$ cat src/rtl/hpu_pkg.sv
`default_nettype none
// ============================================================================
// Module   : hpu_pkg
// Brief    : Shared types and default widths for the run sequencer slice.
// Revision : 1.0 - initial release
// ============================================================================
package hpu_pkg;

  localparam int COM_LEN_W_DEF = 8;
  localparam int DAT_LEN_W_DEF = 16;
  localparam int DRAIN_CYC_DEF = 4;

  // Job phases, explicitly encoded so waveforms read the same across builds.
  typedef enum logic [2:0] {
    IDLE  = 3'd0,
    COM   = 3'd1,
    RUN   = 3'd2,
    DRAIN = 3'd3,
    PUT   = 3'd4
  } seq_state_t;

  function automatic int max2(input int a, input int b);
    return (a > b) ? a : b;
  endfunction

endpackage
`default_nettype wire

$ cat src/rtl/run_sequencer_if.sv
`default_nettype none
// ============================================================================
// Module   : run_sequencer_if
// Brief    : Host job request, inbound stream and result handshake bundle.
// Revision : 1.0 - initial release
// ============================================================================
interface run_sequencer_if
  import hpu_pkg::*;
#(
  parameter int COM_LEN_W = COM_LEN_W_DEF,
  parameter int DAT_LEN_W = DAT_LEN_W_DEF
);

  logic                 start;
  logic [COM_LEN_W-1:0] com_len;
  logic [DAT_LEN_W-1:0] dat_len;
  logic                 get_valid;
  logic                 get_ready;
  logic                 com;
  logic                 run;
  logic                 get_c;
  logic                 get_v;
  logic                 exec;
  logic                 put_valid;
  logic                 put_ready;
  logic                 busy;
  logic                 done;

  // Host / stream source side
  modport master (
    output start, com_len, dat_len, get_valid, put_ready,
    input  get_ready, com, run, get_c, get_v, exec, put_valid, busy, done
  );

  // Sequencer side
  modport slave (
    input  start, com_len, dat_len, get_valid, put_ready,
    output get_ready, com, run, get_c, get_v, exec, put_valid, busy, done
  );

endinterface
`default_nettype wire

$ cat src/rtl/beat_counter.sv
`default_nettype none
// ============================================================================
// Module   : beat_counter
// Brief    : Clearable beat counter with terminal-count detect. The compare is
//            made on count+1 so an all-ones terminal completes without wrap.
// Revision : 1.0 - initial release
// ============================================================================
module beat_counter #(
  parameter int WIDTH = 16
) (
  input  wire logic             clk,
  input  wire logic             rst,
  input  wire logic             clear,
  input  wire logic             enable,
  input  wire logic [WIDTH-1:0] terminal,
  output logic                  last
);

  logic [WIDTH-1:0] r_count;
  logic [WIDTH-1:0] w_count_inc;

  assign w_count_inc = r_count + WIDTH'(1);
  assign last        = enable && (w_count_inc == terminal);

  // Count enabled beats; self-clear on the terminal beat so the next phase starts at 0.
  always_ff @(posedge clk or posedge rst) begin
    if (rst) begin
      r_count <= '0;
    end else if (clear || last) begin
      r_count <= '0;
    end else if (enable) begin
      r_count <= w_count_inc;
    end
  end

endmodule
`default_nettype wire

$ cat src/rtl/run_sequencer.sv
`default_nettype none
// ============================================================================
// Module   : run_sequencer
// Brief    : Job sequencer: accepts com words, then run words, drains the
//            datapath pipeline and presents a result handshake to the host.
// Revision : 1.0 - initial release
// ============================================================================
module run_sequencer
  import hpu_pkg::*;
#(
  parameter int COM_LEN_W = COM_LEN_W_DEF,
  parameter int DAT_LEN_W = DAT_LEN_W_DEF,
  parameter int DRAIN_CYC = DRAIN_CYC_DEF
) (
  input  wire logic      clk,
  input  wire logic      rst,
  run_sequencer_if.slave bus
);

  // One counter serves both beat phases and the drain, so it is as wide as
  // the wider length field.
  localparam int              CNT_W         = max2(COM_LEN_W, DAT_LEN_W);
  localparam logic [CNT_W-1:0] c_drain_term = CNT_W'(DRAIN_CYC);

  seq_state_t           r_state;
  seq_state_t           w_state_nxt;
  logic [COM_LEN_W-1:0] r_com_len;
  logic [DAT_LEN_W-1:0] r_dat_len;
  logic                 r_exec;
  logic                 r_done;

  logic                 w_get_ready;
  logic                 w_com;
  logic                 w_run;
  logic                 w_get_c;
  logic                 w_get_v;
  logic                 w_put_valid;
  logic                 w_busy;
  logic                 w_cnt_clear;
  logic                 w_cnt_en;
  logic [CNT_W-1:0]     w_cnt_term;
  logic                 w_cnt_last;

  assign w_get_c = bus.get_valid & w_get_ready & w_com;
  assign w_get_v = bus.get_valid & w_get_ready & w_run & ~w_com;

  // State register.
  always_ff @(posedge clk or posedge rst) begin
    if (rst) begin
      r_state <= IDLE;
    end else begin
      r_state <= w_state_nxt;
    end
  end

  // Next-state decode; zero-length phases are skipped straight from IDLE.
  always_comb begin
    w_state_nxt = r_state;
    case (r_state)
      IDLE: begin
        if (bus.start) begin
          if (bus.com_len != '0)      w_state_nxt = COM;
          else if (bus.dat_len != '0) w_state_nxt = RUN;
          else                        w_state_nxt = DRAIN;
        end
      end
      COM: begin
        if (w_get_c && w_cnt_last) w_state_nxt = (r_dat_len != '0) ? RUN : DRAIN;
      end
      RUN: begin
        if (w_get_v && w_cnt_last) w_state_nxt = DRAIN;
      end
      DRAIN: begin
        if (w_cnt_last) w_state_nxt = PUT;
      end
      PUT: begin
        if (bus.put_ready) w_state_nxt = IDLE;
      end
      default: w_state_nxt = IDLE;
    endcase
  end

  // Phase outputs decoded from the current state only.
  always_comb begin
    w_get_ready = 1'b0;
    w_com       = 1'b0;
    w_run       = 1'b0;
    w_put_valid = 1'b0;
    w_busy      = 1'b1;
    case (r_state)
      IDLE:  w_busy = 1'b0;
      COM: begin
        w_get_ready = 1'b1;
        w_com       = 1'b1;
      end
      RUN: begin
        w_get_ready = 1'b1;
        w_run       = 1'b1;
      end
      PUT:   w_put_valid = 1'b1;
      default: ;
    endcase
  end

  // Counter steering: beats in COM/RUN, free-running cycles in DRAIN, held clear otherwise.
  always_comb begin
    w_cnt_clear = 1'b0;
    w_cnt_en    = 1'b0;
    w_cnt_term  = '0;
    case (r_state)
      COM: begin
        w_cnt_en   = w_get_c;
        w_cnt_term = CNT_W'(r_com_len);
      end
      RUN: begin
        w_cnt_en   = w_get_v;
        w_cnt_term = CNT_W'(r_dat_len);
      end
      DRAIN: begin
        w_cnt_en   = 1'b1;
        w_cnt_term = c_drain_term;
      end
      default: w_cnt_clear = 1'b1;
    endcase
  end

  beat_counter #(
    .WIDTH (CNT_W)
  ) u_beat_counter (
    .clk      (clk),
    .rst      (rst),
    .clear    (w_cnt_clear),
    .enable   (w_cnt_en),
    .terminal (w_cnt_term),
    .last     (w_cnt_last)
  );

  // Capture job lengths only on an accepted start; later starts leave them untouched.
  always_ff @(posedge clk or posedge rst) begin
    if (rst) begin
      r_com_len <= '0;
      r_dat_len <= '0;
    end else if ((r_state == IDLE) && bus.start) begin
      r_com_len <= bus.com_len;
      r_dat_len <= bus.dat_len;
    end
  end

  // Compute strobe trails each accepted run word by one cycle; done trails the result handshake.
  always_ff @(posedge clk or posedge rst) begin
    if (rst) begin
      r_exec <= 1'b0;
      r_done <= 1'b0;
    end else begin
      r_exec <= w_get_v;
      r_done <= w_put_valid & bus.put_ready;
    end
  end

  assign bus.get_ready = w_get_ready;
  assign bus.com       = w_com;
  assign bus.run       = w_run;
  assign bus.get_c     = w_get_c;
  assign bus.get_v     = w_get_v;
  assign bus.exec      = r_exec & w_busy;
  assign bus.put_valid = w_put_valid;
  assign bus.busy      = w_busy;
  assign bus.done      = r_done;

endmodule
`default_nettype wire

$ cat src/flat_wrapper.sv
// flat-port wrapper written by rule: the top's interface ports become plain ports
module run_sequencer_flat import hpu_pkg::*;
#(
  parameter int COM_LEN_W = COM_LEN_W_DEF,
  parameter int DAT_LEN_W = DAT_LEN_W_DEF,
  parameter int DRAIN_CYC = DRAIN_CYC_DEF
)
  (clk, rst, bus_start, bus_com_len, bus_dat_len, bus_get_valid, bus_put_ready, bus_get_ready, bus_com, bus_run, bus_get_c, bus_get_v, bus_exec, bus_put_valid, bus_busy, bus_done);
  run_sequencer_if #(.COM_LEN_W(COM_LEN_W), .DAT_LEN_W(DAT_LEN_W)) bus_i ();
  input  wire logic clk;
  input  wire logic rst;
  input wire logic [$bits(bus_i.start)-1:0] bus_start;
  input wire logic [$bits(bus_i.com_len)-1:0] bus_com_len;
  input wire logic [$bits(bus_i.dat_len)-1:0] bus_dat_len;
  input wire logic [$bits(bus_i.get_valid)-1:0] bus_get_valid;
  input wire logic [$bits(bus_i.put_ready)-1:0] bus_put_ready;
  output wire logic [$bits(bus_i.get_ready)-1:0] bus_get_ready;
  output wire logic [$bits(bus_i.com)-1:0] bus_com;
  output wire logic [$bits(bus_i.run)-1:0] bus_run;
  output wire logic [$bits(bus_i.get_c)-1:0] bus_get_c;
  output wire logic [$bits(bus_i.get_v)-1:0] bus_get_v;
  output wire logic [$bits(bus_i.exec)-1:0] bus_exec;
  output wire logic [$bits(bus_i.put_valid)-1:0] bus_put_valid;
  output wire logic [$bits(bus_i.busy)-1:0] bus_busy;
  output wire logic [$bits(bus_i.done)-1:0] bus_done;
  assign bus_i.start = bus_start;
  assign bus_i.com_len = bus_com_len;
  assign bus_i.dat_len = bus_dat_len;
  assign bus_i.get_valid = bus_get_valid;
  assign bus_i.put_ready = bus_put_ready;
  assign bus_get_ready = bus_i.get_ready;
  assign bus_com = bus_i.com;
  assign bus_run = bus_i.run;
  assign bus_get_c = bus_i.get_c;
  assign bus_get_v = bus_i.get_v;
  assign bus_exec = bus_i.exec;
  assign bus_put_valid = bus_i.put_valid;
  assign bus_busy = bus_i.busy;
  assign bus_done = bus_i.done;
  run_sequencer #(.COM_LEN_W(COM_LEN_W), .DAT_LEN_W(DAT_LEN_W), .DRAIN_CYC(DRAIN_CYC)) u_core (.clk(clk), .rst(rst), .bus(bus_i));
endmodule
$ cat config.mk
export PLATFORM = ihp-sg13g2
export DESIGN_NAME = run_sequencer_flat
export DESIGN_NICKNAME = d
export VERILOG_FILES = /design/src/rtl/hpu_pkg.sv /design/src/rtl/run_sequencer_if.sv /design/src/rtl/beat_counter.sv /design/src/rtl/run_sequencer.sv /design/src/flat_wrapper.sv
export SDC_FILE = /design/constraint.sdc
export NUM_CORES = 1
export LEC_CHECK = 0
export ABC_CLOCK_PERIOD_IN_PS = 1500
export BUFFER_PORTS_ARGS = -buffer_cell sg13g2_buf_2
export CAP_MARGIN = 20
export CORE_UTILIZATION = 54
export DETAILED_ROUTE_END_ITERATION = 10
export PLACE_DENSITY = 0.86
export SETUP_SLACK_MARGIN = 0.05
export SLEW_MARGIN = 20
export SYNTH_ARGS = -nofsm -noshare
export SYNTH_HDL_FRONTEND = slang
export SYNTH_SLANG_ARGS = --single-unit
$ cat constraint.sdc
create_clock -name clk -period 1.5 [get_ports clk]
set_input_delay 0 -clock clk [delete_from_list [all_inputs] [get_ports clk]]
set_output_delay 0 -clock clk [all_outputs]
set_load 0.005 [all_outputs]
==> run summary, run 1 <==
The reg2reg setup slack is -0.38 ns. Compared with the post-synthesis result, the final layout area differs by 30.32%. STA classifies the critical path endpoint as a flip-flop.

Measured along the x axis, the die boundary spans 136.5 um. The number of warning messages in the yosys log is 1. The number of top-level pins is 38. The number of antenna violations at the first check in global routing is 0. After synthesis, the mean cell area works out to about 16 um2. In this run the static leakage power is 230.3 nW. The critical path data required time is 1.60 ns. The number of levels the H-tree was split into is 3. The number of DRC violations after detailed routing is 0.

After clock tree synthesis, the clock-pin slew on the worst setup and hold paths is 0.05 ns. The number of nets in the layout is between 500 and 600. For this configuration, the core starts out at a cell density of 0.5612. The peak fanout along the critical path came out at 8. The TritonCTS buffer count is 9. Sorting the synthesized cells by area gives the leading types as sg13g2_dfrbpq_1, sg13g2_mux2_1, sg13g2_nand3_1, sg13g2_a21oi_1, sg13g2_nand4_1. The number of core rows came out at 26. In the global route stage, Metal3 resource usage came out at 0.1515. The detailed placer's ending HPWL came out at 10010 um.

The wire length of the first global-routing pass is about 23000 um. Using the TritonRoute via totals, the vias-per-cell ratio works out to ~7.3. The count of buffers inserted at the top-level ports is 37.

Of the synthesized area, sequential elements account for 0.3966. The detailed-router iteration count before antenna repair is 5. In the post-synthesis netlist, the cell with the most instances is sg13g2_dfrbpq_1.

The post-synthesis instance total came out at around 360. The largest clock skew in the final design came out at 0.005995 ns. The worst setup path is of the flip-flop to flip-flop kind. The synthesized-area fraction occupied by xor and xnor cells came out at 0.05222. Power spread over the standard cell area amounts to 744.4 mW/mm2. After detailed routing, the wire length on Metal2 is 7383 um. After detailed routing, the average wire length per cell comes to 31.74 um. The final-report max-slew violation count came out at 0. For the worst-skew pair, the clock arrives at the later sink with an insertion delay of 0.23 ns. Sorting the synthesized cells by how often they occur yields sg13g2_dfrbpq_1, sg13g2_mux2_1, sg13g2_nand3_1, sg13g2_a21oi_1, sg13g2_nand2_1. The global routing usage summed across all routing layers came out at 0.1149.

The buffer cell driving the clock tree root is sg13g2_buf_4. The synthesized netlist net count came out at ~380. The checks that failed: negative setup slack. The die outline area came out at 0.01862 mm2. The number of endpoints with negative hold slack in the final report came out at 0. The core footprint came out at 0.009907 mm2. The max-fanout violation count came to 0. The Metal4 routed wirelength is approximately 3000 um. The data arrival time at the worst-slack endpoint came out at 1.98 ns.

The total length of routed Metal3 wires is 6177 um. The compound-gate portion of the synthesized area was 0.1080. In the final layout, the share of cells above drive strength 1 is 0.1727. The combined area of all synthesized cells is ~0.0056 mm2. The share of cell area taken by muxes after synthesis is 0.08813.

The largest total area in the synthesized netlist belongs to sg13g2_dfrbpq_1. The tightest min-delay check is of the input pin to asynchronous set/reset pin type. The flow ran to the end, but the final reports show violations. Once routing completed, OpenROAD measured the worst setup slack at -0.3789 ns. For this run, global-route usage on Metal2 was measured as 0.3128. The number of tap cells added at floorplan came out at 0.

Counting flops and latches in the post-synthesis netlist gives 45. Setup violations remaining at the end of the flow were counted as 19. Across the run, the number of max-cap violations was 0. The total number of vias is 3826. The post-detailed-route count of antenna-violating nets came out at 0. The maximum root-to-sink buffer count is 2. The worst hold slack came out at roughly 0.11 ns.

The most used flip-flop cell after synthesis is sg13g2_dfrbpq_1. The aggregate routed wire length is 16540 um. The actual transition at the worst max-transition pin came out at 0.2733 ns. The first-iteration detailed-routing DRC count is 444. TritonCTS built the clock tree. In this run the tightest slew margin relative to its limit is 0.8910. STA classifies the critical path startpoint as a flip-flop. The time the final worst path needs with I/O delays and setup came out at roughly 1.9 ns. The part of the cycle the worst path needs is 1.253.

The floorplan step set the die height to 136.5 um. After synthesis, the largest family of logic cells by area is simple AND/OR/NAND/NOR gates. The repair_antennas step left the layout with diodes totalling 0.

The total overflow reported by the global router is 0. The number of clock sinks came out at 45. The share of the core filled with cells is 0.7313. VDD sags by at most 12.46 mV. Setup repair after global routing could not meet its margin everywhere. Entering global routing, the biggest net connects 9 pins. The count of fill cells added during filler insertion is 394. The number of global-route vias before repair came out at approximately 3.4k.

After global routing, the most crowded layer is Metal2. Timing would allow up to 532.2 MHz. Of the post-synthesis cell area, the dominant cell type holds 0.3966. For this run, global-route usage on Metal4 was measured as 0.01673. The weighted congestion reported at the end of routability-driven placement came out at ~0.54. Counting distinct cell types in the post-synthesis netlist gives 29. The simple-gate portion of the synthesized area came out at 0.2915.
## worst max-delay path, cell delays in order (launching register included)
cell and delay [ns]:
sg13g2_dfrbpq_1 0.23, sg13g2_buf_1 0.20, sg13g2_nand3b_1 0.24, sg13g2_and4_1 0.16, sg13g2_o21ai_1 0.11, sg13g2_nand3_1 0.14
sg13g2_and4_1 0.13, sg13g2_nand4_1 0.05, sg13g2_buf_2 0.13, sg13g2_buf_2 0.10, sg13g2_nand2_2 0.07, sg13g2_buf_8 0.11
sg13g2_a21oi_1 0.08
## area by class of cell
cell class	count	area, um2	area share
flip-flops and latches	45	2212	0.3053
inverters	10	54.43	0.007513
clock inverters	3	16.33	0.002254
clock buffers	9	130.6	0.01803
multi-input cells	275	3057	0.4220
repair buffers	179	1774	0.2449
## per-stage QoR
| stage | std cells | setup WS (ns) | total power (W) | TNS [ns] | cell area (um2) |
|---|---|---|---|---|---|
| floorplan | 355 | -0.1013 | 0.003801 | -1.570 | 5577 |
| global placement | 466 | -0.2156 | 0.004381 | -3.269 | 6425 |
| detailed placement | 466 | -0.2832 | 0.004474 | -4.274 | 6425 |
| CTS | 513 | -0.2462 | 0.005102 | -4.107 | 7152 |
| global route | 521 | -0.4651 | 0.005618 | -8.161 | 7245 |
| finish | 521 | -0.3789 | 0.005393 | -6.437 | 7245 |
## repair_timing
action                     in CTS  in global routing
resized for setup              14                 11
setup endpoints to repair      19                 41
pin swaps                      12                 12
cloned                          0                  0
hold endpoints to repair       26                  0
setup buffers                  10                  8
hold buffers                   26                  0
## registers in the layout (all words and copies together), names as in the netlist
name,cells
u_core.r_exec,1
u_core.r_dat_len,16
u_core.bus.done,1
u_core.u_beat_counter.r_count,16
u_core.r_state,3
u_core.r_com_len,8
## where the power goes
group / switching, W / internal (W)
clock: 0.000292 / 0.000227
combinational: 0.00128 / 0.00114
sequential: 0.000262 / 0.00220
## cell families (layout without fill, tap and decap cells)
family                    after synthesis  in the layout
DFF                                    45             45
muxes                                  27             27
and+or+nand+nor                       168            168
buffers and inverters                  35            201
xor gates and xnor gates               20             20
AOI/OAI and AO/OA                      60             60
## metal layers
metal	share of wire	up-vias
Metal3	0.37	406
Metal1	-	1650
Metal2	0.45	1764
Metal5	0.0027	-
Metal4	0.18	6
## cells in the final DEF, fill, tap and decap left out, types with 4 or more instances in the layout
master                 n
sg13g2_a21o_1          7
sg13g2_a21oi_1        16
sg13g2_a21oi_2         7
sg13g2_a22oi_1        11
sg13g2_and2_1         10
sg13g2_and4_1          7
sg13g2_buf_1          89
sg13g2_buf_2          53
sg13g2_buf_4          13
sg13g2_buf_8           7
sg13g2_dfrbpq_1       41
sg13g2_dfrbpq_2        4
sg13g2_dlygate4sd3_1  26
sg13g2_inv_1          13
sg13g2_mux2_1         27
sg13g2_nand2_1        19
sg13g2_nand2b_1       12
sg13g2_nand3_1        24
sg13g2_nand3b_1       13
sg13g2_nand4_1        18
sg13g2_nor2_1         17
sg13g2_nor2b_1        16
sg13g2_nor3_1          7
sg13g2_nor4_1         14
sg13g2_o21ai_1        17
sg13g2_xnor2_1        11
sg13g2_xor2_1          9
## worst paths after layout
kind / end / cells after the start / startpoint
setup / recovery: u_core.u_beat_counter.r_count[6] / 12 / u_core.r_state[0]
hold / removal: u_core.r_dat_len[4] / 2 / rst
setup reg to reg: u_core.u_beat_counter.r_count[6] / 12 / u_core.r_state[0]
hold reg to reg: u_core.r_com_len[1] / 1 / u_core.r_com_len[1]
max in group asynchronous: u_core.r_com_len[2] / 4 / rst
min in group clk: u_core.r_dat_len[4] / 4 / bus_start
No activity file was read; power rests on OpenSTA's default activity.
==> run 2, diff against run 1 <==
--- a/config.mk
+++ b/config.mk
@@ -6,13 +6,14 @@
 export NUM_CORES = 1
 export LEC_CHECK = 0
 export ABC_CLOCK_PERIOD_IN_PS = 1500
-export BUFFER_PORTS_ARGS = -buffer_cell sg13g2_buf_2
 export CAP_MARGIN = 20
-export CORE_UTILIZATION = 54
+export CORE_UTILIZATION = 55
 export DETAILED_ROUTE_END_ITERATION = 10
-export PLACE_DENSITY = 0.86
+export DONT_BUFFER_PORTS = 1
+export PLACE_DENSITY = 0.82
 export SETUP_SLACK_MARGIN = 0.05
 export SLEW_MARGIN = 20
 export SYNTH_ARGS = -nofsm -noshare
 export SYNTH_HDL_FRONTEND = slang
+export SYNTH_HIERARCHICAL = 1
 export SYNTH_SLANG_ARGS = --single-unit
==> run 2 against run 1 <==
Against the previous run: the flow still finishes with violations (negative setup slack); synthesized cell count decreased by 12%; combinational power decreased by 77%; design area decreased by 8.0%; flip-flop and latch count unchanged; global-route usage decreased by 1.4 points; sequential share of layout area increased by 2.6 points; critical path type unchanged; largest cell class unchanged; highest routed layer unchanged.
==> run summary, run 2 <==
The prevailing post-synth register cell is sg13g2_dfrbpq_1. The worst max-slew margin expressed relative to the limit is 0.8979 (+0.006889). The aggregate routed wire length came out at 12940 um (-22%).

The library cell used most frequently in the layout, excluding fill and tap cells, is sg13g2_buf_1. The number of global-route vias before repair came out at 2838 (-16%). The leakage component of the power came out at 210.7 nW (-8.5%). The largest registers in the layout are u_core/r_dat_len x16, u_core/u_beat_counter/r_count x16, u_core/r_com_len x8. STA classifies the critical path startpoint as a flip-flop.

The compound-gate portion of the synthesized area came out at 0.1006 (-0.007341). The largest clock skew in the final design came to 0.01111 ns (+0.005111 ns). The register bit total from synthesis is 45 (unchanged). The max-fanout violation count came out at 0 (unchanged).

The share of cell area taken by muxes after synthesis is 0.1000 (+0.01188). The detailed-router iteration count before antenna repair is 5 (unchanged). The die boundary width came out at 133.1 um (-2.4%). The number of DRC violations after detailed routing is 0 (unchanged). The post-CTS clock slew at the launch and capture registers of the worst setup and hold paths is 0.06 ns (about the same). The number of core rows came out at 25 (-3.8%).

Clock tree synthesis selected as its root buffer the cell sg13g2_buf_4. The number of warning messages in the yosys log is 5 (+4). The total number of vias came out at 3009 (-21%).

The fraction of post-synthesis cell area in the top cell type by area came out at 0.4161 (+0.01956). The critical path goes through nor2_2 -> and2_2 -> buf_2 -> buf_8 -> and2_1 -> xnor2_1 -> and2_1 -> mux2_2 -> a22oi_1 -> nor4_2 -> nand3_1 -> and4_1 -> a221oi_1 -> a22oi_1. The delay of the slowest cell on the worst path was 0.22 ns (-0.02 ns). The relative area change from synthesis to final layout came out at 25.86%. The count of fill cells added during filler insertion is 401 (+1.8%).

The time the final worst path needs with I/O delays and setup is 2.032 ns (+0.1531 ns). The worst hold slack is 0.07324 ns (-0.03743 ns). The largest net degree at the start of global routing is 9 (unchanged).

Ranked by total cell area, the synthesized netlist is headed by sg13g2_dfrbpq_1, sg13g2_mux2_1, sg13g2_xnor2_1, sg13g2_and2_1, sg13g2_a21oi_2. The reg2reg setup slack came to -0.53 ns (-0.15 ns). After synthesis, the largest family of logic cells by area is simple AND/OR/NAND/NOR gates.

The average detailed-routed wire length per instance came to 29.07 um (-8.4%). The part of the cycle the worst path needs came out at 1.355 (+0.1020). The worst setup path is captured at a flip-flop. The weighted congestion reported at the end of routability-driven placement came out at 0.5153 (-5.2%). The effective utilization at floorplan came out at 0.5754 (+0.01420). The post-synthesis instance total was 312 (-12%). The area after detailed placement is 0.005841 mm2 (-9.1%).

The number of top-level pins is 38 (unchanged). The TritonCTS buffer count came out at 9 (unchanged). The first-iteration detailed-routing DRC count was 391 (-12%).

The wire length of the first global-routing pass was 19720 um (-16%). The final-report max-slew violation count came to 0 (unchanged). The leading cell type by number of instances after synthesis is sg13g2_dfrbpq_1. The total overflow reported by the global router came out at 0 (unchanged). The global routing usage summed across all routing layers came out at 0.1011 (-0.01388).

Setup repair after global routing could not meet its margin everywhere. The number of nets in the layout is 469 (-15%). The total power density per cell area came out at 431.0 mW/mm2 (-42%). After detailed routing, no signal wire sits above Metal5. The total length of routed Metal3 wires came out at 5045 um (-18%). The number of endpoints with negative hold slack in the final report came out at 0 (unchanged). The antenna diode count came to 0 (unchanged). The design area is 0.006668 mm2 (-8.0%). The critical path data required time is 1.60 ns (about the same). The per-cell via count in the routed design is 6.762 (-7.9%).

The post-detailed-route count of antenna-violating nets is 0 (unchanged). The combined area of all synthesized cells is 0.005298 mm2 (-4.7%). The fraction of layout instances using a drive strength above 1 came out at 0.1438 (-0.02892). The maximum root-to-sink buffer count came out at 2 (unchanged). The data arrival time at the worst-slack endpoint is 2.13 ns (+0.15 ns). TritonCTS built the clock tree. The critical path is of the flip-flop to flip-flop type. The count of distinct cell types in the synthesized netlist is 37 (+28%). The count of buffers inserted at the top-level ports came out at 0 (-100%). The simple-gate portion of the synthesized area came out at 0.2346 (-0.05687). The number of max-capacitance violations reported is 0 (unchanged). The core footprint is 0.009208 mm2 (-7.1%). The setup slack after layout is -0.5320 ns (-0.1531 ns). The number of placed instances with taps included is 388 (-17%). The cell family contributing the most delay on the critical path is simple AND/OR/NAND/NOR gates. The mean cell area of the mapped netlist is 16.98 um2 (+8.4%). The share of the core filled with cells is 0.7241 (-0.007181). The number of clock sinks is 45 (unchanged). The checks that failed: negative setup slack. The synthesized netlist net count was 341 (-11%). The Metal4 routed wirelength came out at 1328 um (-55%). The actual transition at the worst max-transition pin was 0.2560 ns (-0.01727 ns). Counting instances in the post-synthesis netlist gives the leading cell types as sg13g2_dfrbpq_1, sg13g2_mux2_1, sg13g2_nand2_1, sg13g2_xnor2_1. The synthesized design spends more area on one cell type than any other, namely sg13g2_dfrbpq_1. The number of setup violations in the final report came out at 19 (unchanged). The type of the worst min-delay path is input pin to primary output.

The number of non-filler instances in the completed layout is 445 (-15%). The detailed placer's ending HPWL is 8541 um (-15%). The fmax came to 492.1 MHz (-7.5%). The peak fanout along the critical path came out at 6 (-2).

The sequential share of the synthesized area came out at 0.4161 (+0.01956). The overall die height is 133.1 um (-2.4%). The die outline area is 0.01773 mm2 (-4.8%). The flow ran to the end, but the final reports show violations.

The number of antenna violations at the first check in global routing came to 0 (unchanged). The slowest stage cell on the critical path is sg13g2_nor4_2. The Metal2 layer wirelength in the final routing came out at 6504 um (-12%). The number of tap cells added at floorplan is 0 (unchanged).

The number of levels the H-tree was split into is 3 (unchanged). In the layout the commonest cells are sg13g2_buf_1, sg13g2_dfrbpq_1, sg13g2_mux2_1, sg13g2_dlygate4sd3_1. The buffering stage count on the worst path with inverters included came to 2 (-2). The clock insertion delay at the later pin of the skew report came out at 0.24 ns (about the same). The worst IR drop on VDD is 4.098 mV (-67%).

The synthesized-area fraction occupied by xor and xnor cells came out at 0.07946 (+0.02723).
-- run 2: per-layer routing --
metal	GRT usage	vias to the layer above
Metal1	-	1395
Metal2	0.2758	1376
Metal3	0.1372	228
Metal4	0.009833	10
Metal5	0	-
-- run 2: path summary, 6_finish.rpt --
path,from,end,cells after the start
setup reg to reg,u_core/r_state[2],u_core/r_state[0],14
max in group asynchronous,rst,u_core/r_state[0],4
hold reg to reg,u_core/r_com_len[2],u_core/r_com_len[2],1
hold / removal,bus_get_valid,bus_get_c,1
setup / recovery,u_core/r_state[2],u_core/r_state[0],14
min in group asynchronous,rst,u_core/u_beat_counter/r_count[11],1
-- run 2: what timing repair did --
| item | in CTS | in global routing |
|---|---|---|
| gates resized for setup | 7 | 10 |
| hold buffers | 27 | 0 |
| pin swaps | 10 | 16 |
| endpoints found under the hold margin | 31 | 0 |
| setup endpoints to repair | 19 | 41 |
| setup buffers | 9 | 8 |
-- run 2: cell type report --
cell class	instances	area [um2]	area share
multi-input combinational	233	2787	0.4180
sequential	45	2210	0.3314
timing repair buffer	132	1388	0.2082
clock buffer	13	159.7	0.02395
inverter	19	107.1	0.01605
clock inverter	3	16.33	0.002449
-- run 2: power by group --
group / internal, W / switching, W
combinational: 0.000275 / 0.000290
clock: 0.000257 / 0.000311
sequential: 0.00172 / 0.0000243
total: 0.00225 / 0.000625
-- run 2: logic make-up after synthesis --
family	count (synthesis)
compound gates	47
xor+xnor	29
buf+inv	34
flops	45
mux	29
simple gates	128
-- run 2: through the flow --
stage          worst slack (ns)  power (W)  setup TNS [ns]
5_1_grt                 -0.6471   0.002978          -9.821
3_5_place_dp            -0.4266   0.002254          -6.294
3_3_place_gp            -0.2881   0.002231          -4.565
4_1_cts                 -0.3671   0.002833          -5.902
2_1_floorplan           -0.3773   0.002094          -3.282
6_report                -0.5320   0.002874          -7.670
